**src/rtl/acc_cpu_pkg.sv**
```systemverilog
// acc_cpu_pkg: shared types and helpers for the parametrised accumulator CPU.
// Holds the opcode, FSM-state and ALU-select enums plus the instruction-field
// extraction helpers. Optional feature macro used by the design: ACC_CPU_IMM_EN.
package acc_cpu_pkg;

    localparam int OPC_W = 3;

    // Widest instruction word the field helpers accept.
    localparam int MAX_W = 64;

    typedef enum logic [OPC_W-1:0] {
        OP_HLT = 3'b000,
        OP_LDA = 3'b001,
        OP_ADD = 3'b010,
        OP_SUB = 3'b011,
        OP_STA = 3'b100,
        OP_JMP = 3'b101,
        OP_JZ  = 3'b110,
        OP_EXT = 3'b111
    } opcode_e;

    typedef enum logic [2:0] {
        ST_FETCH   = 3'd0,
        ST_DECODE  = 3'd1,
        ST_EXEC_RD = 3'd2,
        ST_EXEC_WR = 3'd3,
        ST_HALT    = 3'd4
    } state_e;

    typedef enum logic [1:0] {
        ALU_PASS = 2'd0,
        ALU_ADD  = 2'd1,
        ALU_SUB  = 2'd2
    } alu_op_e;

    // The opcode lives in the top OPC_W bits of a data_w-wide instruction.
    function automatic opcode_e opcode_of(input logic [MAX_W-1:0] word, input int data_w);
        return opcode_e'(word[data_w-1 -: OPC_W]);
    endfunction

    // The operand is the low addr_w bits, returned zero-extended.
    function automatic logic [MAX_W-1:0] operand_of(input logic [MAX_W-1:0] word, input int addr_w);
        return word & ((64'd1 << addr_w) - 64'd1);
    endfunction

endpackage

```
**src/rtl/acc_cpu_alu.sv**
```systemverilog
// acc_cpu_alu: combinational accumulator ALU.
// ADD reports carry-out, SUB reports borrow (a < b), PASS forwards b.
// Zero is always computed on the produced result.
module acc_cpu_alu
    import acc_cpu_pkg::*;
#(
    parameter int DATA_W = 8
) (
    input  logic [DATA_W-1:0] a,
    input  logic [DATA_W-1:0] b,
    input  alu_op_e           op,
    output logic [DATA_W-1:0] result,
    output logic              carry,
    output logic              zero
);

    logic [DATA_W:0] wide;

    // One extra bit holds the carry (ADD) or the borrow (SUB wraps negative).
    always_comb begin
        wide = {1'b0, b};
        case (op)
            ALU_ADD: wide = {1'b0, a} + {1'b0, b};
            ALU_SUB: wide = {1'b0, a} - {1'b0, b};
            default: wide = {1'b0, b};
        endcase
        result = wide[DATA_W-1:0];
        carry  = wide[DATA_W];
        zero   = (wide[DATA_W-1:0] == '0);
    end

endmodule

```
**src/rtl/acc_cpu_param.sv**
```systemverilog
// acc_cpu_param: parametrised accumulator CPU, controller and datapath in one.
// Talks to a single-port memory with a ready handshake; strobe, address and
// store data come from registers and stay put until the access completes.
// Optional feature: define ACC_CPU_IMM_EN to turn opcode 111 into ADDI
// (zero-extended operand added to ACC in DECODE); otherwise 111 is a NOP.
module acc_cpu_param
    import acc_cpu_pkg::*;
#(
    parameter int DATA_W = 8,
    parameter int ADDR_W = 5
) (
    input  logic              clock,
    input  logic              reset,
    output logic [ADDR_W-1:0] mem_addr,
    output logic              mem_rd,
    output logic              mem_wr,
    output logic [DATA_W-1:0] mem_wdata,
    input  logic [DATA_W-1:0] mem_rdata,
    input  logic              mem_ready,
    output logic              halted,
    output logic [DATA_W-1:0] acc_out,
    output logic [ADDR_W-1:0] pc_out,
    output logic [DATA_W-1:0] ir_out,
    output logic [1:0]        flags_out
);

    state_e            state;
    logic [ADDR_W-1:0] pc;
    logic [DATA_W-1:0] acc;
    logic [DATA_W-1:0] ir;
    logic              c_flag;
    logic              z_flag;
    logic              rd_q;
    logic              wr_q;
    logic [ADDR_W-1:0] addr_q;
    logic [DATA_W-1:0] wdata_q;
    logic              halted_q;

    logic [MAX_W-1:0]  ir_wide;
    opcode_e           opcode;
    logic [ADDR_W-1:0] operand;
    logic [ADDR_W-1:0] pc_next;
    logic [DATA_W-1:0] imm;
    logic [DATA_W-1:0] alu_b;
    alu_op_e           alu_op;
    logic [DATA_W-1:0] alu_result;
    logic              alu_carry;
    logic              alu_zero;

    assign ir_wide = MAX_W'(ir);
    assign opcode  = opcode_of(ir_wide, DATA_W);
    assign operand = ir[ADDR_W-1:0];
    assign pc_next = pc + 1'b1;
    assign imm     = {{(DATA_W-ADDR_W){1'b0}}, operand};

    // ADDI adds the immediate during DECODE; memory ops use read data in EXEC_RD.
    always_comb begin
        alu_b  = mem_rdata;
        alu_op = ALU_PASS;
        if (state == ST_DECODE) begin
            alu_b = imm;
        end
        case (opcode)
            OP_ADD:  alu_op = ALU_ADD;
            OP_SUB:  alu_op = ALU_SUB;
            OP_EXT:  alu_op = ALU_ADD;
            default: alu_op = ALU_PASS;
        endcase
    end

    acc_cpu_alu #(
        .DATA_W (DATA_W)
    ) u_alu (
        .a      (acc),
        .b      (alu_b),
        .op     (alu_op),
        .result (alu_result),
        .carry  (alu_carry),
        .zero   (alu_zero)
    );

    // Main FSM: every state transition also sets up the next bus access so the
    // strobe is already registered when the new state begins. The read strobe
    // resets high because the first cycle after reset is a fetch from 0.
    always_ff @(posedge clock or negedge reset) begin
        if (!reset) begin
            state    <= ST_FETCH;
            pc       <= '0;
            acc      <= '0;
            ir       <= '0;
            c_flag   <= 1'b0;
            z_flag   <= 1'b0;
            rd_q     <= 1'b1;
            wr_q     <= 1'b0;
            addr_q   <= '0;
            wdata_q  <= '0;
            halted_q <= 1'b0;
        end else begin
            case (state)
                ST_FETCH: begin
                    if (mem_ready) begin
                        ir    <= mem_rdata;
                        rd_q  <= 1'b0;
                        state <= ST_DECODE;
                    end
                end

                ST_DECODE: begin
                    pc <= pc_next;
                    case (opcode)
                        OP_LDA, OP_ADD, OP_SUB: begin
                            rd_q   <= 1'b1;
                            addr_q <= operand;
                            state  <= ST_EXEC_RD;
                        end
                        OP_STA: begin
                            wr_q    <= 1'b1;
                            addr_q  <= operand;
                            wdata_q <= acc;
                            state   <= ST_EXEC_WR;
                        end
                        OP_JMP: begin
                            pc     <= operand;
                            rd_q   <= 1'b1;
                            addr_q <= operand;
                            state  <= ST_FETCH;
                        end
                        OP_JZ: begin
                            if (z_flag) begin
                                pc     <= operand;
                                addr_q <= operand;
                            end else begin
                                addr_q <= pc_next;
                            end
                            rd_q  <= 1'b1;
                            state <= ST_FETCH;
                        end
                        OP_EXT: begin
`ifdef ACC_CPU_IMM_EN
                            acc    <= alu_result;
                            c_flag <= alu_carry;
                            z_flag <= alu_zero;
`endif
                            rd_q   <= 1'b1;
                            addr_q <= pc_next;
                            state  <= ST_FETCH;
                        end
                        OP_HLT: begin
                            halted_q <= 1'b1;
                            state    <= ST_HALT;
                        end
                    endcase
                end

                ST_EXEC_RD: begin
                    if (mem_ready) begin
                        acc    <= alu_result;
                        z_flag <= alu_zero;
                        if (opcode != OP_LDA) begin
                            c_flag <= alu_carry;
                        end
                        rd_q   <= 1'b1;
                        addr_q <= pc;
                        state  <= ST_FETCH;
                    end
                end

                ST_EXEC_WR: begin
                    if (mem_ready) begin
                        wr_q   <= 1'b0;
                        rd_q   <= 1'b1;
                        addr_q <= pc;
                        state  <= ST_FETCH;
                    end
                end

                ST_HALT: begin
                    halted_q <= 1'b1;
                end

                default: begin
                    state <= ST_FETCH;
                end
            endcase
        end
    end

    // The read strobe is masked by reset so it is low while reset is held.
    assign mem_rd    = rd_q & reset;
    assign mem_wr    = wr_q;
    assign mem_addr  = addr_q;
    assign mem_wdata = wdata_q;
    assign halted    = halted_q;
    assign acc_out   = acc;
    assign pc_out    = pc;
    assign ir_out    = ir;
    assign flags_out = {c_flag, z_flag};

endmodule
```
**config.mk**
```make
export PLATFORM = ihp-sg13g2
export DESIGN_NAME = acc_cpu_param
export DESIGN_NICKNAME = d
export VERILOG_FILES = /design/src/rtl/acc_cpu_pkg.sv /design/src/rtl/acc_cpu_alu.sv /design/src/rtl/acc_cpu_param.sv
export SDC_FILE = /design/constraint.sdc
export NUM_CORES = 1
export LEC_CHECK = 0
export ABC_AREA = 1
export BUFFER_PORTS_ARGS = -buffer_cell sg13g2_buf_2
export CORE_ASPECT_RATIO = 1.5
export CORE_MARGIN = 22
export CORE_UTILIZATION = 35
export DETAILED_ROUTE_END_ITERATION = 16
export SYNTH_ARGS = -nofsm -noshare
export SYNTH_HDL_FRONTEND = slang
export SYNTH_SLANG_ARGS = --single-unit
```
**constraint.sdc**
```tcl
create_clock -name clock -period 2.2 [get_ports clock]
set_input_delay 0.33 -clock clock [delete_from_list [all_inputs] [get_ports clock]]
set_output_delay 0.33 -clock clock [all_outputs]
set_load 0.1 [all_outputs]
```
==> metrics.md, run 1 <==
| Metric | Value |
|---|---|
| Cells after Synth | 373 |
| Gr ovfl total | 0 |
| Clock slew at reported path FFs | 0.03 ns |
| R2R Setup Slk | 0.22 ns |
| Worst vdd ir | 6.75 mV |
| CP top delay family | simple AND/OR/NAND/NOR gates |
| Drc violations | 0 |
| Req. time, crit path | 2.26 ns |
| # diodes | 0 |
| Number of global-route vias before repair | 2658 |
| Layout Area Growth over Synthesis | 16.8% |
| Cts bufs inserted | 9 |
| Final HPWL from detailed placement | 8.40 mm |
| First-pass GRT wire length | 16.4 mm |
| Slowest cell on crit path | dfrbpq_1 |
| Cell with the most instances on the worst path | nand2_1 |
| RR Endpoint | acc_out[7] |
| Final core occ | 42.3% |
| Clk root buf | buf_8 |
| Minimum clock period after layout | 1.98 ns |
| Top cell type by total area after synthesis | dfrbpq_1 |
| Critical path startpoint category | flop |
| Pleak | 504 nW |
| Top cells by area, synth | dfrbpq_1, nand2_1, o21ai_1 |
| Syn_area_per_cell | 13.0 µm² |
| Largest net degree at the start of global routing | 9 |
| Fin Clk Skew | 0.00490 ns |
| Max-fanout violation count | 0 |
| Max-cap violations | 0 |
| Critical path depth | 26 |
| Setup-failing EPs final | 0 |
| Post-layout net count | 459 |
| Syn. warnings | 1 |
| Die Wd | 140 µm |
| Cell Pwr Density | 910 nW/µm² |
| Row count | 37 |
| WP buf/inv | 4 |
| Sequential share of the synthesized area | 42.6% |
| CP max stage delay | 0.22 ns |
| Hold_ws | 0.290 ns |
| Netlist Area Pre-Place | 4830 µm² |
| Vias per cell | 5.63 |
| H-tree lvl count | 3 |
| Die height | 188 µm |
| Tightest Pin Transition | 0.262 ns |
| Net count after synthesis | 384 |
| Post-synthesis register bit count | 42 |
| Register-to-Register Path Depth | 26 |
| Starting Density | 36.2% |
| Num ports | 50 |
| Crit-path max FO | 6 |
| Avg WL per Cell | 22.8 µm |
| Iteration-0 DRC Markers | 127 |
| Crit Path Category | reg -> reg |
| Fin. max-slew vios | 0 |
| Placer congestion estimate | 0.528 |
| Share of post-route cells with drive strength above 1 | 18.6% |
| Placement Cell Area | 5350 µm² |
| Initial antenna violation count | 0 |
| Fmax | 0.506 GHz |
| Worst setup path start | state[0] |
| TAP cells | 0 |
| CP arrival | 2.03 ns |
| Max-slew headroom | 89.6% |
| Worst R2R Start | state[0] |
| Number of buffers inserted by port buffering | 49 |
| Die ar. | 26300 µm² |
| Hold Fails Final Rpt | 0 |
| Core Box Area | 13400 µm² |
| Worst Hold Class | reg -> reg |
| Clock Sinks | 42 |
| Final instance area | 5650 µm² |
| Antenna Violating Nets Remaining | 0 |
| GRT Util Overall | 5.60% |
| Final Cycle Share | 89.9% |
| Post-synth top area share | 42.6% |
| CP endpoint kind | flop |
| CP endpoint | acc_out[7] |
| Post-Route WL | 10.3 mm |
| Unique masters post-synth | 28 |
| Clk Latency, worst-skew pair | 0.17 ns |
| Status | complete, no violations |
| Vias | 2547 |
| CTS tree | built |
| Drt first pass iters | 4 |
| Clk buf depth | 2 |
==> worst min-delay path by stage <==
stage | from | endpoint | slack, ns | cells past startpoint
floorplan | c_flag | c_flag | 0.27 | 2
global placement | mem_addr[1] | mem_addr[1] | 0.28 | 2
detailed placement | mem_wdata[2] | mem_wdata[2] | 0.28 | 2
CTS | mem_addr[1] | mem_addr[1] | 0.30 | 2
global route | mem_wdata[6] | mem_wdata[6] | 0.31 | 2
finish | mem_wdata[7] | mem_wdata[7] | 0.29 | 2
==> cells in the mapped netlist, drive strengths merged <==
master and instances:
xnor2 9, a22oi 5, inv 56, or2 1, and2 4, nor2b 6, nand2 92, dfrbpq 42
a221oi 3, nor3 5, xor2 3, mux2 1, nand2b 7, a21oi 25, o21ai 39, nor2 30
a21o 4, buf 11, nand3b 2, nand3 28
==> power breakdown <==
part / switching [W] / internal (W)
sequential: 0.000177 / 0.00150
clock: 0.000212 / 0.000309
combinational: 0.00213 / 0.000801
==> flip-flops by register name, summed over array words and instances, names as in the netlist <==
signal,cells
rd_q,1
halted,1
state,3
mem_wr,1
pc_out,5
z_flag,1
ir_out,8
acc_out,8
mem_wdata,8
c_flag,1
mem_addr,5
==> metal layers <==
metal / up-vias / wire length (µm) / part of all wire [%] / GRT usage (%)
Metal3: 52 / 4290 / 42 / 8.37
Metal5: - / 0 / 0 / 0
Metal4: 0 / 514 / 5.0 / 0.245
Metal2: 1106 / 5510 / 53 / 14.5
Metal1: 1389 / - / - / -
==> per-stage QoR <==
stage / setup WS [ns] / TNS, ns / total power (W) / instances
6_report: 0.223 / 0 / 0.00514 / 452
5_1_grt: -0.0142 / -0.0163 / 0.00548 / 452
4_1_cts: 0.213 / 0 / 0.00515 / 449
3_5_place_dp: 0.212 / 0 / 0.00460 / 434
3_3_place_gp: 0.324 / 0 / 0.00456 / 434
2_1_floorplan: 0.162 / 0 / 0.00399 / 373
==> logic make-up after synthesis <==
logic type / synth area share [%]
multiplexers: 0.375
buffers and inverters: 8.45
AND/OR/NAND/NOR: 29.9
AO/OA/AOI/OAI: 15.1
flip-flops: 42.6
XOR/XNOR: 3.60
==> timing repair <==
action / 4_1_cts / 5_1_grt
resized for setup: 0 / 4
endpoints found under the setup margin: 0 / 2
hold buffers: 0 / 0
setup buffers: 0 / 3
==> tightest hold or removal path: stages (launching register included) <==
cell	delay, ns
dfrbpq_1	0.18
nand2_1	0.04
o21ai_1	0.04
==> cell usage in the layout, fill, tap and decap left out, drive strengths merged, types with 4 or more instances in the layout <==
cell type	n
nand2	92
buf	84
inv	62
dfrbpq	42
o21ai	39
nor2	30
nand3	28
a21oi	25
xnor2	9
nand2b	7
nor2b	6
a22oi	5
nor3	5
and2	4
a21o	4
==> layout make-up <==
type	count	area, µm²
clock inverter	6	32.7
inverter	56	316
fill	865	7710
timing repair buffer	75	650
multi-input combinational	264	2380
sequential	42	2060
clock buffer	9	212
Note: power is estimated with default switching activity, not from simulation.
==> run 2, diff against run 1 <==
ABC_AREA = unset   (was 1)
==> run 2 against run 1 <==
Register-to-register slack worse by 0.09 ns. Clock-buffer cell count unchanged. Setup slack worse by 0.092 ns. Routed wire length up 55%. Synthesized area up 33%. Combinational power up 34%. Critical path depth down 13. Sequential share of layout area down 8.1 points. Maximum frequency down 4.4%. Total power up 20%. Synthesized cell count up 31%. Largest cell class unchanged. Largest power group unchanged. Highest routed layer is now Metal5.
==> metrics.md, run 2 <==
| Metric | Value |
|---|---|
| Status | complete, no violations |
| Worst setup path start | state[0] |
| First-pass GRT wire length | 24.5 mm (+50%) |
| Hold Fails Final Rpt | 0 (unchanged) |
| Most frequent cells in the layout | buf_1, buf_2, o21ai_1 |
| Busiest grt layer | Metal2 |
| Placed Instances | 551 (+27%) |
| Most common cell in the netlist | o21ai_1 |
| Placer congestion estimate | 0.521 (-1.3%) |
| RSZ-0062 raised after global routing | true |
| Clock Sinks | 42 (unchanged) |
| Largest net degree at the start of global routing | 9 (unchanged) |
| Vias per cell | 6.77 (+20%) |
| Metal2 usage | 18.9% (+4.4 points) |
| Gr ovfl total | 0 (unchanged) |
| Num ports | 50 (unchanged) |
| Syn_area_per_cell | 13.1 µm² (+1.1%) |
| Final HPWL from detailed placement | 13.0 mm (+54%) |
| Clk Latency, worst-skew pair | 0.18 ns (about the same) |
| Cell Pwr Density | 852 nW/µm² (-6.3%) |
| Avg WL per Cell | 27.7 µm (+22%) |
| Cells after Synth | 489 (+31%) |
| Post-CTS Hold Fix Bufs | 0 (unchanged) |
| Critical path depth | 13 (-50%) |
| Max-fanout violation count | 0 (unchanged) |
| Top cell type by total area after synthesis | dfrbpq_1 |
| Starting Density | 35.9% (-0.32 points) |
| Sequential share of the synthesized area | 32.1% (-10 points) |
| CP endpoint | acc_out[7] |
| CP top delay family | compound AO/OA/AOI/OAI gates |
| Fin Clk Skew | 0.00331 ns (-0.00159 ns) |
| Post-Route WL | 16.0 mm (+55%) |
| Clk buf depth | 2 (unchanged) |
| Max-slew headroom | 86.7% (-2.9 points) |
| Final Cycle Share | 94.0% (+4.2 points) |
| Most common cell after layout, fill and taps aside | buf_1 |
| Post-synth top area share | 32.1% (-10 points) |
| Drt first pass iters | 5 (+1) |
| Critical-path cell list | inv_2 > buf_1 > nor4_1 > a21oi_1 > buf_1 > or2_1 > a21o_1 > a22oi_1 > o21ai_1 > nand2_1 > xnor2_1 > o21ai_1 > mux2_1 |
| CP arrival | 2.13 ns (+0.10 ns) |
| Worst R2R Start | state[0] |
| Layout Area Growth over Synthesis | 13.3% |
| Minimum clock period after layout | 2.07 ns (+0.0917 ns) |
| Initial antenna violation count | 0 (unchanged) |
| Cts bufs inserted | 9 (unchanged) |
| Critical path startpoint category | flop |
| Req. time, crit path | 2.26 ns (about the same) |
| Syn. warnings | 1 (unchanged) |
| Die height | 210 µm (+12%) |
| # diodes | 0 (unchanged) |
| Clock slew at reported path FFs | 0.03 ns (about the same) |
| Hold_ws | 0.286 ns (-0.00336 ns) |
| Pleak | 691 nW (+37%) |
| Metal4 wire len | 1.58 mm (+210%) |
| CP max stage delay | 0.28 ns (+0.06 ns) |
| Vias | 3914 (+54%) |
| Slowest cell on crit path | dfrbpq_1 |
| Crit-path max FO | 8 (+2) |
| Post-layout net count | 585 (+27%) |
| Die ar. | 32400 µm² (+23%) |
| Die Wd | 154 µm (+10%) |
| Metal4 Resource Use GR | 1.20% (+0.96 points) |
| Crit Path Category | reg -> reg |
| Clk root buf | buf_8 |
| RR Endpoint | acc_out[7] |
| Fin. max-slew vios | 0 (unchanged) |
| Final core occ | 40.6% (-1.6 points) |
| Fmax | 0.483 GHz (-4.4%) |
| H-tree lvl count | 3 (unchanged) |
| Net count after synthesis | 500 (+30%) |
| Max-cap violations | 0 (unchanged) |
| Core Box Area | 17900 µm² (+34%) |
| Unique masters post-synth | 34 (+21%) |
| Worst vdd ir | 7.21 mV (+6.7%) |
| Netlist Area Pre-Place | 6410 µm² (+33%) |
| Number of buffers inserted by port buffering | 49 (unchanged) |
| Post-synthesis register bit count | 42 (unchanged) |
| Primary FF master, synth | dfrbpq_1 |
| TAP cells | 0 (unchanged) |
| R2R Setup Slk | 0.13 ns (-0.09 ns) |
| Row count | 43 (+16%) |
| Wl on Metal2 | 8.71 mm (+58%) |
| Layout Cells excl Fill | 578 (+28%) |
| Tightest Pin Transition | 0.334 ns (+0.0724 ns) |
| Metal3 WL | 5.70 mm (+33%) |
| Iteration-0 DRC Markers | 356 (+180%) |
| Sequential cell area | 2060 µm² (about the same) |
| Footprint of the multi-input gates | 3780 µm² (+59%) |
| Final Power | 0.00619 W (+20%) |
| CTS tree | built |
| Drc violations | 0 (unchanged) |
| Top cells by area, synth | dfrbpq_1, o21ai_1, a21oi_1 |
| Fillcell total | 1173 (+36%) |
| GRT Util Overall | 6.78% (+1.2 points) |
| Commonest cells in the netlist | o21ai_1, a21oi_1, nand2_1 |
| Setup-failing EPs final | 0 (unchanged) |
| CP endpoint kind | flop |
| Number of global-route vias before repair | 3638 (+37%) |
| Antenna Violating Nets Remaining | 0 (unchanged) |
| Metal3 Use GR | 8.36% (-0.0085 points) |
| WP buf/inv | 3 (-1) |
| Share of post-route cells with drive strength above 1 | 14.2% (-4.4 points) |
| Worst Hold Class | reg -> reg |
| Register-to-Register Path Depth | 13 (-50%) |
==> run 2: cell count changes after synthesis, sizes merged, moves of 16 or more <==
cell	change
nand2	-46
a21oi	+23
buf	+38
inv	-31
o21ai	+16
==> run 2: how the worst min path moves through the flow <==
stage                  from      endpoint  slack, ns  depth (start not counted)
2_1_floorplan        c_flag        c_flag       0.27                          2
3_3_place_gp   mem_wdata[2]  mem_wdata[2]       0.27                          2
3_5_place_dp   mem_wdata[7]  mem_wdata[7]       0.28                          2
4_1_cts        mem_wdata[7]  mem_wdata[7]       0.29                          2
5_1_grt        mem_wdata[3]  mem_wdata[3]       0.30                          2
6_report       mem_wdata[3]  mem_wdata[3]       0.29                          2
==> run 2: kinds of logic after synthesis <==
logic type	count (synthesis)	synth area share [%]
simple gates	190	26.8
xor+xnor	13	2.95
compound gates	154	24.5
mux	16	4.53
flops	42	32.1
buf+inv	74	9.12
==> run 2: area by class of cell <==
| class | instances | area share, % |
|---|---|---|
| inverter | 25 | 1.90 |
| multi-input combinational | 373 | 52.1 |
| timing repair buffer | 123 | 14.2 |
| clock buffer | 9 | 2.92 |
| clock inverter | 6 | 0.450 |
| sequential | 42 | 28.4 |
==> run 2: routing by layer <==
metal	share of wire, %	up-vias
Metal1	-	1934
Metal2	54	1779
Metal3	36	193
Metal4	9.9	8
Metal5	0.25	-
==> run 2: where the power goes <==
| group | switching [W] | total [W] | internal (W) |
|---|---|---|---|
| Combinational | 0.00269 | 0.00394 | 0.00125 |
| Sequential | 0.000210 | 0.00172 | 0.00151 |
| Clock | 0.000222 | 0.000531 | 0.000309 |
| Total | 0.00312 | 0.00619 | 0.00306 |
==> run 2: what timing repair did <==
item,in CTS,in global routing
endpoints found under the hold margin,0,0
setup endpoints to repair,0,6
resized for setup,0,13
setup buffers,0,12
==> run 2: through the flow <==
step | setup slack (ns) | area, µm² | setup TNS [ns]
after floorplan | 0.0428 | 6410 | 0
after global placement | 0.0438 | 6880 | 0
after detailed placement | 0.00612 | 6880 | 0
after CTS | 0.0143 | 7130 | 0
after global routing | -0.0251 | 7260 | -0.0777
final | 0.131 | 7260 | 0
==> run 2: tightest hold or removal path: stages, from the launching register on <==
cell and delay [ns]:
dfrbpq_1 0.18, nand2_1 0.04, o21ai_1 0.04
==> run 3, diff against run 2 <==
--- a/config.mk
+++ b/config.mk
@@ -7,2 +7,3 @@
 export LEC_CHECK = 0
+export ABC_AREA = 1
 export BUFFER_PORTS_ARGS = -buffer_cell sg13g2_buf_2
==> constraint.sdc (replaced) <==
create_clock -name clock -period 2.2 [get_ports clock]
set_input_delay 0.55 -clock clock [delete_from_list [all_inputs] [get_ports clock]]
set_output_delay 0.55 -clock clock [all_outputs]
set_load 0.1 [all_outputs]
==> run 3 against run 2 <==
Clock power down 2%. Clock skew down 0.00054 ns. Design area down 22%. Global-route usage down 1.2 points. First-iteration DRC count down 68%. Critical path type unchanged. Critical endpoint is now z_flag. Largest power group unchanged.
==> metrics.md, run 3 (synthesis gave the netlist of run 1 again) <==
| Metric | Value |
|---|---|
| Pleak | 502 nW (-27%) |
| Number of buffers inserted by port buffering | 49 (unchanged) |
| Fin. max-slew vios | 0 (unchanged) |
| Status | complete, no violations |
| Num ports | 50 (unchanged) |
| Fin Clk Skew | 0.00277 ns (-0.000539 ns) |
| Tightest Pin Transition | 0.252 ns (-0.0819 ns) |
| Avg WL per Cell | 22.7 µm (-18%) |
| Initial antenna violation count | 0 (unchanged) |
| Antenna Violating Nets Remaining | 0 (unchanged) |
| Worst setup path start | state[0] |
| CP arrival | 2.04 ns (-0.09 ns) |
| Register-to-Register Path Depth | 21 (+8) |
| Worst vdd ir | 10.9 mV (+52%) |
| Clk buf depth | 2 (unchanged) |
| CP endpoint kind | flop |
| GRT Util Overall | 5.53% (-1.2 points) |
| Clock Sinks | 42 (unchanged) |
| Cell with the most instances on the worst path | nand2_2 |
| H-tree lvl count | 3 (unchanged) |
| # diodes | 0 (unchanged) |
| Clk root buf | buf_8 |
| Max-fanout violation count | 0 (unchanged) |
| Hold Fails Final Rpt | 0 (unchanged) |
| CTS tree | built |
| Die height | 188 µm (-10%) |
| First-pass GRT wire length | 16.2 mm (-34%) |
| R2R Setup Slk | 0.21 ns (+0.08 ns) |
| Post-Route WL | 10.3 mm (-36%) |
| Die Wd | 140 µm (-9.4%) |
| Layout Cells excl Fill | 453 (-22%) |
| Final Power | 0.00515 W (-17%) |
| Vias | 2577 (-34%) |
| Final core occ | 42.3% (+1.6 points) |
| Iteration-0 DRC Markers | 114 (-68%) |
| Core Box Area | 13400 µm² (-25%) |
| Row count | 37 (-14%) |
| Placed Instances | 433 (-21%) |
| Cts bufs inserted | 9 (unchanged) |
| Most frequent cells in the layout | nand2_1, inv_1, buf_2 |
| Drt first pass iters | 4 (-1) |
| Setup WS pre-CTS | 0.137 ns (+0.130 ns) |
| Critical path depth | 21 (+8) |
| Fmax | 0.503 GHz (+4.1%) |
| Crit Path Category | reg -> reg |
| CP endpoint | z_flag |
| Clk Latency, worst-skew pair | 0.18 ns (about the same) |
| Largest net degree at the start of global routing | 9 (unchanged) |
| Drc violations | 0 (unchanged) |
| Layout Area Growth over Synthesis | 16.8% |
| Die ar. | 26300 µm² (-19%) |
| CP max stage delay | 0.22 ns (-0.06 ns) |
| Vias per cell | 5.69 (-16%) |
| Final Cycle Share | 90.4% (-3.7 points) |
| TAP cells | 0 (unchanged) |
| Crit-path max FO | 7 (-1) |
| Minimum clock period after layout | 1.99 ns (-0.0807 ns) |
| RR Endpoint | z_flag |
| Worst R2R Start | state[0] |
| Final HPWL from detailed placement | 8.37 mm (-35%) |
| Placer congestion estimate | 0.526 (+1.1%) |
| Gr ovfl total | 0 (unchanged) |
| Share of post-route cells with drive strength above 1 | 18.3% (+4.1 points) |
| Fillcell total | 886 (-24%) |
| Cell Pwr Density | 912 nW/µm² (+7.0%) |
| WP buf/inv | 2 (-1) |
| Starting Density | 36.2% (+0.32 points) |
| Number of global-route vias before repair | 2689 (-26%) |
| Max-cap violations | 0 (unchanged) |
| Post-CTS Hold Fix Bufs | 0 (unchanged) |
| Most common cell after layout, fill and taps aside | nand2_1 |
| Clock slew at reported path FFs | 0.03 ns (about the same) |
| Setup-failing EPs final | 0 (unchanged) |
| Req. time, crit path | 2.26 ns (about the same) |
| Critical path startpoint category | flop |
| Critical-path cell list | inv_4 > nor3_2 > buf_8 > nand2_1 > nand2_2 > nand3_1 > a21oi_1 > a21oi_1 > o21ai_1 > nand2_1 > nand2_1 > nand2_2 > nand2_1 > nand2_2 > nand2_2 > nand2_2 > nand3_1 > nand2_2 > nor2_1 > nand3_1 > nand2_1 |
| CP top delay family | simple AND/OR/NAND/NOR gates |
| Post-layout net count | 460 (-21%) |
| Max-slew headroom | 89.9% (+3.3 points) |
| Setup ws final | 0.212 ns (+0.0807 ns) |
| Slowest cell on crit path | dfrbpq_1 |
| Setup TNS | 0 ns (unchanged) |
| Worst Hold Class | reg -> reg |
==> run 3: repair_timing <==
| action | CTS | global route |
|---|---|---|
| resized for setup | 0 | 3 |
| endpoints found under the setup margin | 0 | 4 |
| setup buffers | 0 | 5 |
==> run 3: worst min-delay path by stage <==
stage	start	to	slack, ns	cells past startpoint
after floorplan	c_flag	c_flag	0.27	2
after global placement	mem_addr[1]	mem_addr[1]	0.28	2
after detailed placement	mem_addr[1]	mem_addr[1]	0.28	2
after CTS	mem_addr[1]	mem_addr[1]	0.29	2
after global routing	mem_wdata[2]	mem_wdata[2]	0.30	2
final	mem_addr[1]	mem_addr[1]	0.29	2
==> run 3: power breakdown <==
| group | switching, W | internal [W] | total, W |
|---|---|---|---|
| sequential | 0.000181 | 0.00150 | 0.00168 |
| combinational | 0.00214 | 0.000803 | 0.00294 |
| clock | 0.000211 | 0.000309 | 0.000520 |
| total | 0.00253 | 0.00261 | 0.00515 |
==> run 3: per-layer routing <==
layer	vias up	GRT usage (%)	wire, µm
Metal1	1384	-	-
Metal2	1149	14.1	5620
Metal3	44	8.25	4270
Metal4	0	0.490	393
Metal5	-	0	0
==> run 3: final cells by class <==
class | count | area [µm²] | share of cell area [%]
Clock buffer | 9 | 212 | 3.76
Timing Repair Buffer | 76 | 659 | 11.7
Sequential cell | 42 | 2060 | 36.5
Inverter | 56 | 316 | 5.59
Clock inverter | 6 | 32.7 | 0.579
Multi-Input combinational cell | 264 | 2370 | 41.9
==> run 3: through the flow <==
| stage | instance area (µm²) | hold slack [ns] |
|---|---|---|
| after floorplan | 4830 | 0.269 |
| after global placement | 5350 | 0.278 |
| after detailed placement | 5350 | 0.280 |
| after CTS | 5590 | 0.290 |
| after global routing | 5640 | 0.300 |
| final | 5640 | 0.288 |
==> run 3: tightest hold or removal path, stage by stage (launching register included) <==
cell and delay (ns):
dfrbpq_1 0.17, nand2_1 0.04, o21ai_1 0.04
